**src/rtl/load_store_unit.sv**
```systemverilog
// -----------------------------------------------------------------------------
// load_store_unit
//
// Purpose:
//   Turns MIPS byte/halfword/word load and store requests from the execute stage
//   into word-aligned accesses on the data memory interface. The memory only
//   writes full 32-bit words, so SB/SH are done as a read-modify-write. busy
//   stalls the CPU while an access is in flight. resp_valid pulses for one cycle
//   when the access completes.
//
// Optional feature (compile-time macro LSU_ALIGN_CHECK_EN):
//   defined     - misaligned LH/LHU/SH/LW/SW skip memory and respond with
//                 addr_error=1 and resp_rdata=0
//   not defined - addr_error is tied low; halfword ops ignore addr[0] and
//                 word ops ignore addr[1:0]
//
// Ports:
//   clk, reset_n      clock (rising edge), asynchronous active-low reset
//   req_valid         request strobe, accepted only when busy=0
//   req_op[3:0]       0 LB, 1 LBU, 2 LH, 3 LHU, 4 LW, 8 SB, 9 SH, 10 SW
//   req_addr[31:0]    byte address
//   req_wdata[31:0]   right-aligned store data
//   busy              high whenever the FSM is not idle
//   resp_valid        one-cycle completion pulse
//   resp_rdata[31:0]  registered, extended load result (0 for stores/illegal)
//   addr_error        misalignment flag, valid with resp_valid
//   data_address      word-aligned memory address
//   data_read         memory read strobe
//   data_write        memory write strobe
//   data_writedata    full word to write
//   data_readdata     combinational memory read data
// -----------------------------------------------------------------------------
module load_store_unit (
    input  logic        clk,
    input  logic        reset_n,
    input  logic        req_valid,
    input  logic [3:0]  req_op,
    input  logic [31:0] req_addr,
    input  logic [31:0] req_wdata,
    output logic        busy,
    output logic        resp_valid,
    output logic [31:0] resp_rdata,
    output logic        addr_error,
    output logic [31:0] data_address,
    output logic        data_read,
    output logic        data_write,
    output logic [31:0] data_writedata,
    input  logic [31:0] data_readdata
);

    localparam logic [3:0] OpLb  = 4'd0;
    localparam logic [3:0] OpLbu = 4'd1;
    localparam logic [3:0] OpLh  = 4'd2;
    localparam logic [3:0] OpLhu = 4'd3;
    localparam logic [3:0] OpLw  = 4'd4;
    localparam logic [3:0] OpSb  = 4'd8;
    localparam logic [3:0] OpSh  = 4'd9;
    localparam logic [3:0] OpSw  = 4'd10;

    typedef enum logic [1:0] {
        StIdle,
        StAccess,
        StMerge,
        StResp
    } state_t;

    state_t      r_state;
    state_t      w_state_next;

    logic [3:0]  r_op;
    logic [31:0] r_addr;
    logic [31:0] r_wdata;
    logic [31:0] r_old;
    logic [31:0] r_rdata;

    logic        w_is_load;
    logic        w_is_rmw;
    logic        w_is_sw;
    logic        w_misaligned;
    logic        w_do_read;
    logic        w_do_sw;
    logic [7:0]  w_byte;
    logic [15:0] w_half;
    logic [31:0] w_load_ext;
    logic [31:0] w_merged;
    logic [31:0] w_resp_data;
    logic        w_read;
    logic        w_write;
    logic [31:0] w_writedata;

    // ---------------------------------------------------------------------
    // Decode of the captured request
    // ---------------------------------------------------------------------
    always_comb begin
        w_is_load = (r_op == OpLb) || (r_op == OpLbu) || (r_op == OpLh) ||
                    (r_op == OpLhu) || (r_op == OpLw);
        w_is_rmw  = (r_op == OpSb) || (r_op == OpSh);
        w_is_sw   = (r_op == OpSw);
    end

`ifdef LSU_ALIGN_CHECK_EN
    always_comb begin
        w_misaligned = (((r_op == OpLh) || (r_op == OpLhu) || (r_op == OpSh)) && r_addr[0]) ||
                       (((r_op == OpLw) || (r_op == OpSw)) && (r_addr[1:0] != 2'b00));
    end
`else
    assign w_misaligned = 1'b0;
`endif

    // Illegal and misaligned ops fall through both terms and touch no strobe.
    assign w_do_read = (w_is_load || w_is_rmw) && !w_misaligned;
    assign w_do_sw   = w_is_sw && !w_misaligned;

    // ---------------------------------------------------------------------
    // Load lane select and extension
    // ---------------------------------------------------------------------
    always_comb begin
        w_byte = data_readdata[{r_addr[1:0], 3'b000} +: 8];
        w_half = r_addr[1] ? data_readdata[31:16] : data_readdata[15:0];
        case (r_op)
            OpLb:    w_load_ext = {{24{w_byte[7]}}, w_byte};
            OpLbu:   w_load_ext = {24'h000000, w_byte};
            OpLh:    w_load_ext = {{16{w_half[15]}}, w_half};
            OpLhu:   w_load_ext = {16'h0000, w_half};
            OpLw:    w_load_ext = data_readdata;
            default: w_load_ext = 32'h0000_0000;
        endcase
    end

    // ---------------------------------------------------------------------
    // Store merge: old word with the addressed lane replaced
    // ---------------------------------------------------------------------
    always_comb begin
        w_merged = r_old;
        if (r_op == OpSb) begin
            w_merged[{r_addr[1:0], 3'b000} +: 8] = r_wdata[7:0];
        end else if (r_addr[1]) begin
            w_merged[31:16] = r_wdata[15:0];
        end else begin
            w_merged[15:0] = r_wdata[15:0];
        end
    end

    // ---------------------------------------------------------------------
    // Next-state and memory strobes
    // ---------------------------------------------------------------------
    always_comb begin
        w_state_next = r_state;
        w_read       = 1'b0;
        w_write      = 1'b0;
        w_writedata  = 32'h0000_0000;
        case (r_state)
            StIdle: begin
                if (req_valid) begin
                    w_state_next = StAccess;
                end
            end
            StAccess: begin
                if (w_do_read) begin
                    w_read       = 1'b1;
                    w_state_next = w_is_rmw ? StMerge : StResp;
                end else if (w_do_sw) begin
                    w_write      = 1'b1;
                    w_writedata  = r_wdata;
                    w_state_next = StResp;
                end else begin
                    w_state_next = StResp;
                end
            end
            StMerge: begin
                w_write      = 1'b1;
                w_writedata  = w_merged;
                w_state_next = StResp;
            end
            StResp: begin
                w_state_next = StIdle;
            end
            default: begin
                w_state_next = StIdle;
            end
        endcase
    end

    // Only a real load completing from ACCESS carries data; everything else
    // (stores, illegal, misaligned) responds with zero.
    assign w_resp_data = ((r_state == StAccess) && w_do_read && w_is_load) ? w_load_ext
                                                                           : 32'h0000_0000;

    // ---------------------------------------------------------------------
    // State
    // ---------------------------------------------------------------------
    always_ff @(posedge clk or negedge reset_n) begin
        if (!reset_n) begin
            r_state <= StIdle;
            r_op    <= 4'h0;
            r_addr  <= 32'h0000_0000;
            r_wdata <= 32'h0000_0000;
            r_old   <= 32'h0000_0000;
            r_rdata <= 32'h0000_0000;
        end else begin
            r_state <= w_state_next;
            if ((r_state == StIdle) && req_valid) begin
                r_op    <= req_op;
                r_addr  <= req_addr;
                r_wdata <= req_wdata;
            end
            if ((r_state == StAccess) && w_do_read && w_is_rmw) begin
                r_old <= data_readdata;
            end
            // Update only on entry to RESP so the result holds until the next one.
            if ((r_state != StResp) && (w_state_next == StResp)) begin
                r_rdata <= w_resp_data;
            end
        end
    end

    // ---------------------------------------------------------------------
    // Outputs
    // ---------------------------------------------------------------------
    assign busy           = (r_state != StIdle);
    assign resp_valid     = (r_state == StResp);
    assign resp_rdata     = r_rdata;
    assign addr_error     = (r_state == StResp) && w_misaligned;
    assign data_address   = {r_addr[31:2], 2'b00};
    assign data_read      = w_read;
    assign data_write     = w_write;
    assign data_writedata = w_writedata;

endmodule

```
**config.mk**
```make
export PLATFORM = ihp-sg13g2
export DESIGN_NAME = load_store_unit
export DESIGN_NICKNAME = d
export VERILOG_FILES = /design/src/rtl/load_store_unit.sv
export SDC_FILE = /design/constraint.sdc
export NUM_CORES = 1
export LEC_CHECK = 0
export BUFFER_PORTS_ARGS = -buffer_cell sg13g2_buf_2
export CAP_MARGIN = 20
export CORE_UTILIZATION = 35
export DETAILED_ROUTE_END_ITERATION = 8
export PLACE_DENSITY = 0.72
export SLEW_MARGIN = 40
export SYNTH_ARGS = -nofsm -noshare
export SYNTH_HDL_FRONTEND = slang
export SYNTH_SLANG_ARGS = --single-unit
```
**constraint.sdc**
```tcl
create_clock -name clk -period 1 [get_ports clk]
set_input_delay 0.05 -clock clk [delete_from_list [all_inputs] [get_ports clk]]
set_output_delay 0.05 -clock clk [all_outputs]
set_load 0.02 [all_outputs]
```
### Word-level counts from Yosys, hierarchy flattened

Cells that the tools add are included.

* flip-flop bits (word level): 134
* input port bits: 103
* output and inout bits: 101
* logic and storage cells: 55

* $add $sub $neg: 1
* equality and inequality tests: 12
* shift operators: 3
* muxes and demuxes: 19
* reduce and logical (&&, ||, !) cells: 14

Operator list (number)
* $pmux W32 S5: 1
* $mux W32: 4
* $pmux W32 S2: 1
* $mux W16: 3
* $bwmux W32: 1
* $shift A8 B7 Y32 const A: 1
* $shiftx A32 B6 Y8: 1
* $shiftx A8 B7 Y32: 1
* $eq A4 B4 Y1 const B: 3
* $eq A4 B2 Y1 const B: 2
* $pmux W2 S4: 1
* $neg A5 Y7: 1
* $eq A2 B2 Y1 const B: 3
* $logic_or A1 B1 Y1: 6
* $mux W1: 6
* $logic_and A1 B1 Y1: 5
* $eq A4 B1 Y1 const B: 1
* $eq A4 B3 Y1 const B: 1
* $logic_not A4 Y1: 1
* $eq A2 B1 Y1 const B: 1
* $logic_not A2 Y1: 1
* $mux W2: 1
* $ne A2 B2 Y1 const B: 1
* $pmux W1 S2: 1
* $reduce_bool A2 Y1: 1

### Logic depth before layout (Yosys ltp)

Gate-level depths: netlist (run 1).

* depth in word-level cells: 10
* gate-level depth with buffers: 9
* depth with buffers taken out: 5

### Worst setup path before layout (run 1)

Ideal clock, no wire load.

* kind: flip-flop to flip-flop
* from: reg r_state[1]
* to: reg r_op[0]
* library setup time: 122 ps
* arrival time: 928 ps
* required time: 878 ps
* setup slack: -50 ps
* stages on the path, launching flop included: 8
* buffers on the path: 4
* period minus slack after synthesis: 1050 ps
* cell sequence: dfrbpq_1 -> buf_4 -> or2_1 -> or2_1 -> buf_2 -> buf_4 -> buf_8 -> mux2_1

* cells in the longest elaborated chain, start to end: 2

Ends and longest elaborated chain
* start, declared: RTL line 67 `state_t r_state;`
* start signal, assigned: RTL line 194 `r_state <= StIdle;`
* start signal, assigned: RTL line 201 `r_state <= w_state_next;`
* $logic_not A2 Y1: RTL line 202 `if ((r_state == StIdle) && req_valid) begin`
* $logic_and A1 B1 Y1: RTL line 202
* end signal, assigned: RTL line 203 `r_op <= req_op;`
* end, declared: RTL line 70 `logic [3:0] r_op;`

Every way passes these cells.
A chain may end at the register's enable or synchronous reset.

### Worst setup path in the final report (run 1)

* from: reg r_op[3]
* to: out data_writedata[1]

* cells in the longest elaborated chain, start to end: 8
* elaborated cells between the ends (all ways): 18
* classes of those cells: eq/ne: 7; mux: 4; reduce/logical: 7

Ends and longest elaborated chain
* $eq A4 B1 Y1 or $logic_not A4 Y1 (tied branches): RTL line 95 `w_is_load = (r_op == OpLb) || (r_op == OpLbu) || (r_op == OpLh) ||`
* $logic_or A1 B1 Y1 (3 in series): RTL line 95
* $logic_or A1 B1 Y1: RTL line 96 `(r_op == OpLhu) || (r_op == OpLw);`
* $logic_or A1 B1 Y1: RTL line 111 `assign w_do_read = (w_is_load || w_is_rmw) && !w_misaligned;`
* $mux W32: RTL line 159 `if (w_do_read) begin`
* $pmux W32 S2 *: RTL line 152 `case (r_state)`
* end, declared: RTL line 47 `output logic [31:0] data_writedata,`

Every way passes the cells marked *; elsewhere a longest branch is shown, timed or not.

==> run_results.csv, run 1 <==
group,metric,value,unit
cells_and_area,drive_above_1_share,36.88,%
worst_hold_path,hp-start,"data_readdata[31]",
routing,drc,0,
logic_synthesis,synth_top_area_share,54.87,%
worst_hold_path,whs_path_depth,3,
floorplanning,core_area,0.03344,mm²
cells_and_area,n_antenna_cell,0,
critical_path,cp_max_fo,8,
floorplanning,dieWidth,219.9,µm
pwr,powerDensity,1567,mW/mm²
timing,hold_viol_final,0,
floorplanning,num_tap_cells,0,
clocking,cts-buffers-inserted,49,
routing,via_count,6241,
run_status,violations,"max-fanout violations, negative setup slack",
global_routing,grt_pass1_wl,50850,µm
timing,setup_ws,-0.5000,ns
placed_design,pre_cts_ws,-0.1554,ns
logic_synthesis,syn-cell-area,0.01197,mm²
timing,final-setup-viol-count,142,
global_routing,grt_max_degree,17,
floorplanning,ios,204,
routing,drt-metal2-wl,17680,µm
routing,route.metal3.wl,15220,µm
job,cap_violations,0,
logic_synthesis,synth_largest_area_cell,"dfrbpq_1",
pwr,vdd_drop_max,0.02145,V
routing,finalWirelength,35260,µm
critical_path,critical_path_class,"reg -> out",
critical_path,required,0.95,ns
logic_synthesis,synth.distinct_cells,32,
timing,drv_fanout,1,
logic_synthesis,synth.avg_cell_area,20.42,µm²
timing,fin_crit_sh,150.0,%
timing,fmax,666.7,MHz
critical_path,r2r.worst_path.cells,12,
global_routing,grt_antenna_before_repair,0,
critical_path,arrival,1.45,ns
floorplanning,initial_utilization,35.78,%
floorplanning,rows,48,
routing,wl_per_cell,34.40,µm
worst_hold_path,hp-class,"in -> reg",
pwr,p_total,29.22,mW
clocking,clk_pin_slew,0.03,ns
timing,finalSetupTns,-28.70,ns
clocking,cts_root_buf,"buf_8",
critical_path,cp-end-kind,"output pin",
worst_hold_path,hold_end,"r_old[31]",
timing,rsz0062_at_grt,"yes",
cells_and_area,final_nets,1124,
floorplanning,die_h,219.9,µm
critical_path,startpoint_type,"register",
routing,detail-route-antenna-nets,0,
logic_synthesis,yosysMostFrequentCell,"dfrbpq_1",
run_status,status,"finished, violations left",
cells_and_area,synthToLayoutAreaGrowth,55.82,%
logic_synthesis,synth_ff_type,"dfrbpq_1",
logic_synthesis,netlist_top_cells_count,"134 x dfrbpq_1, 115 x mux2_1, 51 x o21ai_1, 48 x a22oi_1, 44 x nand2_1",
logic_synthesis,synthCells,586,
clocking,numClockSinks,134,
placed_design,portBuffers,200,
logic_synthesis,ys_seq_area_share,54.87,%
floorplanning,dieArea,0.04836,mm²
timing,min_period,1.500,ns
timing,max-slew-margin-rel,91.29,%
routing,dr.pass1.iters,5,
clocking,cts_tree,"done",
pwr,leakage,1134,nW
logic_synthesis,ys_top_cells_by_area,"dfrbpq_1 55%, mux2_1 17%, a22oi_1 4.4%",
timing,clock_skew,0.007129,ns
clocking,cts_buffer_depth,3,
logic_synthesis,synth-warning-count,1,
routing,metal4WireLength,2358,µm
critical_path,r2r_end,"resp_rdata[3]",
critical_path,rrSetupSlack,-0.44,ns
global_routing,grt_pass1_vias,6533,
routing,first_iter_violations,475,
global_routing,grt_overflow_total,0,
global_routing,grt_use_total,9.603,%
routing,viasPerCell,6.089,
placed_design,hpwl,25950,µm
timing,whs,0.04187,ns
logic_synthesis,synth-seq-cells,134,
placed_design,gp_congestion,0.5386,
timing,worst_pin_slew,0.2183,ns
critical_path,rr_startpoint,"r_op[3]",
clocking,htreeDepth,5,
timing,slew_viol_final,0,
clocking,clock_latency,0.37,ns
sequential cells by signal (all words and copies together) (netlist names):
signal      count
resp_rdata     32
r_state         2
r_op            4
r_old          32
r_addr         32
r_wdata        32
worst max-delay path: stages (launching register included):
cell      delay, ns
dfrbpq_2       0.19
nor2b_2        0.11
buf_2          0.09
nand3_1        0.14
buf_1          0.11
a21oi_2        0.16
a22oi_1        0.14
inv_2          0.06
buf_8          0.08
power by group:
| group | internal (mW) | total (mW) | switching, mW |
|---|---|---|---|
| Clock | 4.75 | 6.78 | 2.02 |
| Combinational | 5.54 | 10.5 | 4.98 |
| Sequential | 10.8 | 11.9 | 1.10 |
| Total | 21.1 | 29.2 | 8.10 |
final cells by class:
class | count | area [µm²]
Clock inverter | 6 | 32.66
Tie cell | 3 | 21.77
Multi-Input combinational cell | 365 | 4543
Fill cell | 1683 | 14800
Clock buffer | 49 | 1504
Sequential cell | 134 | 6577
Inverter | 11 | 76.20
Timing Repair Buffer | 457 | 5890
kinds of logic after synthesis:
kind of cell    synth area share, %
compound gates                9.387
buf+inv                       7.643
flops                         54.87
mux                           17.76
other cells                 0.06066
simple gates                  10.28
layer usage:
layer / GRT usage (%) / vias to the layer above / share of wire (%)
Metal1: - / 3049 / -
Metal2: 23.50 / 2928 / 50
Metal3: 14.96 / 262 / 43
Metal4: 0.9290 / 2 / 6.7
Metal5: 0 / - / 0.028
metrics by stage:
stage               instance area (µm²)  util, %  std cells
floorplan                         12030        -        588
global placement                  14610    43.69        852
detailed placement                14610    43.69        852
CTS                               18540    55.44       1021
global route                      18640    55.75       1025
finish                            18640    55.75       1025
worst max-delay path by stage:
stage / cells after the start / endpoint / start / slack, ns
2_1_floorplan: 7 / data_writedata[30] / r_op[3] / -0.02
3_3_place_gp: 7 / resp_rdata[3] / r_op[2] / -0.13
3_5_place_dp: 7 / resp_rdata[3] / r_op[2] / -0.16
4_1_cts: 7 / data_writedata[25] / r_op[3] / -0.49
5_1_grt: 9 / data_writedata[1] / r_op[3] / -0.60
6_report: 8 / data_writedata[1] / r_op[3] / -0.50
timing repair:
| item | 4_1_cts | 5_1_grt |
|---|---|---|
| setup buffers | 18 | 5 |
| resized for setup | 81 | 5 |
| endpoints found under the setup margin | 164 | 166 |
| hold buffers | 99 | 0 |
| hold endpoints to repair | 130 | 0 |
| pin swaps | 49 | 13 |
cell usage in the layout (no fill, tap or decap), types with 8 or more instances in the layout:
cell type	count
buf_2	213
dfrbpq_1	127
mux2_1	115
dlygate4sd3_1	99
buf_8	83
buf_1	81
o21ai_1	51
a22oi_1	48
nand2_1	35
buf_16	28
nand3_1	19
nand2b_1	14
nor2_1	14
nand2_2	13
nor2_2	9
inv_2	9
nand4_1	9
inv_1	8
a21oi_1	8
nor2b_1	8
No activity file was read; power rests on OpenSTA's default activity.
==> run 2: changes to the inputs <==
--- a/config.mk
+++ b/config.mk
@@ -9,7 +9,6 @@
 export CAP_MARGIN = 20
 export CORE_UTILIZATION = 35
 export DETAILED_ROUTE_END_ITERATION = 8
-export PLACE_DENSITY = 0.72
 export SLEW_MARGIN = 40
 export SYNTH_ARGS = -nofsm -noshare
 export SYNTH_HDL_FRONTEND = slang
==> run_results.csv, run 2 (same netlist as run 1, synthesis figures left out) <==
group,metric,value,unit
run_status,status,"finished, violations left",
run_status,violations,"max-fanout violations, negative setup slack",
critical_path,startpoint_type,"register",
routing,viasPerCell,5.832,
floorplanning,die_h,219.9,µm
floorplanning,core_area,0.03344,mm²
cells_and_area,n_antenna_cell,0,
timing,rsz0062_at_grt,"yes",
routing,drt-metal2-wl,17700,µm
clocking,clock_latency,0.37,ns
pwr,pwr-share-clk,23.1,%
critical_path,rr_startpoint,"r_op[3]",
cells_and_area,final_nets,1122,
pwr,comb_power_share,36.0,%
critical_path,r2r.worst_path.cells,11,
critical_path,cp-end-kind,"output pin",
routing,route.metal3.wl,14470,µm
pwr,powerDensity,1566,mW/mm²
cells_and_area,post-route-util,55.52,%
placed_design,portBuffers,200,
timing,fin_crit_sh,149.8,%
routing,drc,0,
timing,worst_pin_slew,0.2380,ns
cells_and_area,finalInstanceArea,0.01857,mm²
pwr,p_total,29.07,mW
timing,clock_skew,0.005542,ns
pwr,leakage,1135,nW
floorplanning,rows,48,
global_routing,grt_max_degree,17,
clocking,cts_root_buf,"buf_8",
critical_path,required,0.95,ns
critical_path,cp_max_fo,8,
clocking,cts_tree,"done",
floorplanning,dieArea,0.04836,mm²
placed_design,gp_congestion,0.5314,
global_routing,grt_antenna_before_repair,0,
cells_and_area,fillCellCount,1701,
routing,wl_per_cell,32.28,µm
cells_and_area,layout_commonest_cell,"buf_2",
routing,top_layer,"Metal4",
timing,drv_fanout,1,
timing,max-slew-margin-rel,90.51,%
cells_and_area,fin_cells,1023,
clocking,cts-buffers-inserted,49,
placed_design,dp_cells,846,
pwr,p_int,21.14,mW
timing,fmax,667.6,MHz
cells_and_area,synthToLayoutAreaGrowth,55.16,%
placed_design,place_area,0.01464,mm²
pwr,p_switching,7.933,mW
critical_path,arrival,1.45,ns
floorplanning,ios,204,
worst_hold_path,hp-class,"in -> reg",
pwr,netSwitchingFraction,27.29,%
timing,setup_ws,-0.4979,ns
timing,whs,0.03395,ns
pwr,vdd_drop_max,0.02804,V
critical_path,critical_path_class,"reg -> out",
global_routing,grt_use_total,8.901,%
pwr,seqPwrFrac,40.9,%
timing,min_period,1.498,ns
timing,hold_viol_final,0,
clocking,numClockSinks,134,
worst_hold_path,hp-start,"data_readdata[31]",
global_routing,grt_overflow_total,0,
routing,via_count,5966,
routing,detail-route-antenna-nets,0,
routing,finalWirelength,33020,µm
job,cap_violations,0,
floorplanning,num_tap_cells,0,
routing,metal4WireLength,850,µm
cells_and_area,drive_above_1_share,39.20,%
global_routing,grt_pass1_wl,47400,µm
cells_and_area,layout_common_cells,"224 x buf_2, 129 x dfrbpq_1, 115 x mux2_1, 99 x dlygate4sd3_1, 81 x buf_8",
placed_design,hpwl,25100,µm
clocking,htreeDepth,5,
critical_path,r2r_end,"resp_rdata[9]",
critical_path,startpoint,"r_op[3]",
floorplanning,initial_utilization,35.78,%
critical_path,rrSetupSlack,-0.20,ns
routing,first_iter_violations,311,
clocking,clk_pin_slew,0.03,ns
worst_hold_path,hold_end,"r_old[31]",
clocking,cts_buffer_depth,3,
floorplanning,dieWidth,219.9,µm
routing,dr.pass1.iters,4,
worst_hold_path,whs_path_depth,3,
timing,slew_viol_final,0,
timing,final-setup-viol-count,102,
global_routing,grt_pass1_vias,6327,
run 2: changes by cell type in the layout (fill, tap and decap cells not counted), sizes merged:
| cell | delta |
|---|---|
| buf | -2 |
run 2: worst max path at each step:
| stage | to | slack [ns] | cells past startpoint |
|---|---|---|---|
| floorplan | data_writedata[30] | -0.02 | 7 |
| global route | data_writedata[24] | -0.59 | 6 |
| CTS | data_writedata[24] | -0.50 | 7 |
| detailed placement | data_writedata[4] | -0.14 | 8 |
| finish | data_writedata[2] | -0.50 | 8 |
| global placement | data_writedata[26] | -0.12 | 8 |
run 2: layout make-up:
class                   instances  area [µm²]  share of cell area [%]
clock inverters                 6       32.66                  0.1759
multi-input cells             365        4603                   24.79
tie cells                       3       21.77                  0.1173
repair buffers                455        5753                   30.99
inverters                      11       78.02                  0.4202
flip-flops and latches        134        6574                   35.40
clock buffers                  49        1504                   8.101
run 2: worst max-delay path, stage by stage, from the launching register on:
cell      delay [ns]
dfrbpq_1        0.18
nor2b_2         0.11
buf_2           0.08
nand3_1         0.12
buf_8           0.12
a21o_2          0.18
a22oi_1         0.14
inv_2           0.07
buf_8           0.08
run 2: routing by layer:
metal | vias up | track usage (%)
Metal2 | 2808 | 22.13
Metal3 | 121 | 14.27
Metal1 | 3037 | -
Metal4 | 0 | 0
Metal5 | - | 0
run 2: per-stage QoR:
stage | setup slack (ns) | setup TNS [ns]
2_1_floorplan | -0.01863 | -1.069
3_3_place_gp | -0.1166 | -7.571
3_5_place_dp | -0.1362 | -8.293
4_1_cts | -0.4951 | -19.32
5_1_grt | -0.5915 | -33.72
6_report | -0.4979 | -23.76
run 2: what timing repair did:
action,in CTS,in global routing
setup buffers,5,21
hold buffers,99,0
setup endpoints to repair,150,140
resized for setup,25,58
hold endpoints to repair,130,0
pin swaps,19,53
run 2: power groups by stage:
stage	clock, mW	sequential (mW)	combinational (mW)
global placement	0	11.9	9.02
finish	6.72	11.9	10.5
CTS	6.76	11.9	9.64
global route	7.05	12.1	11.1
floorplan	0	11.7	5.63
detailed placement	0	11.9	9.07
==> run 3: changes to the inputs <==
--- a/config.mk
+++ b/config.mk
@@ -9,6 +9,7 @@
 export CAP_MARGIN = 20
 export CORE_UTILIZATION = 35
 export DETAILED_ROUTE_END_ITERATION = 8
+export RECOVER_POWER = 100
 export SLEW_MARGIN = 40
 export SYNTH_ARGS = -nofsm -noshare
 export SYNTH_HDL_FRONTEND = slang
==> run_results.csv, run 3 (same netlist as run 1, synthesis figures left out) <==
group,metric,value,unit
timing,worst_pin_slew,0.2406,ns
floorplanning,dieWidth,219.9,µm
timing,finalSetupTns,-23.58,ns
cells_and_area,layout_common_cells,"154 x buf_2, 145 x buf_1, 129 x dfrbpq_1, 115 x mux2_1, 99 x dlygate4sd3_1",
clocking,cts-buffers-inserted,49,
worst_hold_path,hp-class,"in -> reg",
floorplanning,initial_utilization,35.78,%
global_routing,grt_use_total,8.901,%
floorplanning,dieArea,0.04836,mm²
timing,fin_crit_sh,149.9,%
pwr,leakage,1136,nW
clocking,htreeDepth,5,
routing,wl_per_cell,32.22,µm
timing,hold_viol_final,0,
placed_design,portBuffers,200,
floorplanning,ios,204,
routing,metal4WireLength,986,µm
global_routing,grt_max_degree,17,
cells_and_area,fillCellCount,1744,
critical_path,cp_max_fo,8,
cells_and_area,synthToLayoutAreaGrowth,53.28,%
routing,viasPerCell,5.841,
global_routing,grt_pass1_wl,47400,µm
clocking,cts_tree,"done",
cells_and_area,layout_commonest_cell,"buf_2",
global_routing,grt_overflow_total,0,
cells_and_area,drive_above_1_share,31.57,%
critical_path,critical_path_class,"reg -> out",
clocking,cts_root_buf,"buf_8",
routing,finalWirelength,32960,µm
pwr,powerDensity,1570,mW/mm²
timing,whs,0.03216,ns
routing,detail-route-antenna-nets,0,
pwr,p_total,28.80,mW
global_routing,grt_antenna_before_repair,0,
timing,setup_ws,-0.4986,ns
timing,drv_fanout,1,
timing,min_period,1.499,ns
critical_path,arrival,1.45,ns
timing,max-slew-margin-rel,90.40,%
routing,route.metal3.wl,14450,µm
run_status,violations,"max-fanout violations, negative setup slack",
routing,first_iter_violations,294,
cells_and_area,n_antenna_cell,0,
clocking,numClockSinks,134,
job,cap_violations,0,
routing,drt-metal2-wl,17520,µm
clocking,clock_latency,0.37,ns
global_routing,grt_pass1_vias,6327,
clocking,clk_pin_slew,0.03,ns
pwr,vdd_drop_max,0.03103,V
floorplanning,num_tap_cells,0,
placed_design,gp_congestion,0.5314,
cells_and_area,final_nets,1122,
floorplanning,die_h,219.9,µm
timing,slew_viol_final,0,
clocking,cts_buffer_depth,3,
timing,final-setup-viol-count,103,
floorplanning,core_area,0.03344,mm²
routing,top_layer,"Metal4",
critical_path,startpoint_type,"register",
cells_and_area,post-route-util,54.84,%
floorplanning,rows,48,
routing,dr.pass1.iters,4,
timing,fmax,667.3,MHz
routing,via_count,5975,
critical_path,cp-end-kind,"output pin",
timing,clock_skew,0.005949,ns
placed_design,hpwl,25100,µm
timing,rsz0062_at_grt,"yes",
routing,drc,0,
critical_path,required,0.95,ns
run_status,status,"finished, violations left",
==> run 3: per-layer routing <==
metal	vias to the layer above	GRT usage, %
Metal5	-	0
Metal4	0	0
Metal2	2794	22.13
Metal3	146	14.27
Metal1	3035	-
==> run 3: final timing paths <==
check | from | to | cells after the start | slack, ns
min reg2reg | r_addr[12] | r_addr[12] | 1 | 0.31
max | r_op[2] | data_writedata[24] | 6 | -0.50
min in group asynchronous | reset_n | resp_rdata[28] | 2 | 0.40
min | data_readdata[31] | r_old[31] | 3 | 0.03
max in group asynchronous | reset_n | resp_rdata[2] | 4 | 0.05
max reg2reg | r_op[3] | resp_rdata[4] | 11 | -0.19
==> run 3: critical path, stage by stage, from the launching register on <==
cell and delay [ns]:
dfrbpq_2 0.19, nand2b_2 0.12, nor4_2 0.22, nor2_2 0.16, o21ai_1 0.15, o21ai_1 0.12, buf_2 0.12
==> run 3: power by group <==
group	internal, mW	switching [mW]	total [mW]
clock network	4.75	1.96	6.71
logic	5.34	4.86	10.2
registers	10.8	1.09	11.9
==> run 3: cell type report <==
type	instances	area [µm²]	area share (%)
timing repair buffer	455	5530	30.15
sequential	134	6574	35.84
inverter	11	78.02	0.4254
clock buffer	49	1504	8.201
multi-input combinational	365	4601	25.09
clock inverter	6	32.66	0.1781
tie	3	21.77	0.1187
==> run 3: repair_timing <==
action,4_1_cts,5_1_grt
endpoints found under the setup margin,150,140
endpoints found under the hold margin,130,0
pin swaps,19,53
hold buffers,99,0
setup buffers,5,21
resized for setup,25,58
==> run 3: per-stage QoR <==
stage | instance area (µm²) | instances | worst slack, ns
floorplan | 12030 | 588 | -0.01863
global placement | 14640 | 846 | -0.1166
detailed placement | 14640 | 846 | -0.1362
CTS | 18020 | 1004 | -0.4951
global route | 18340 | 1023 | -0.5915
finish | 18340 | 1023 | -0.4986
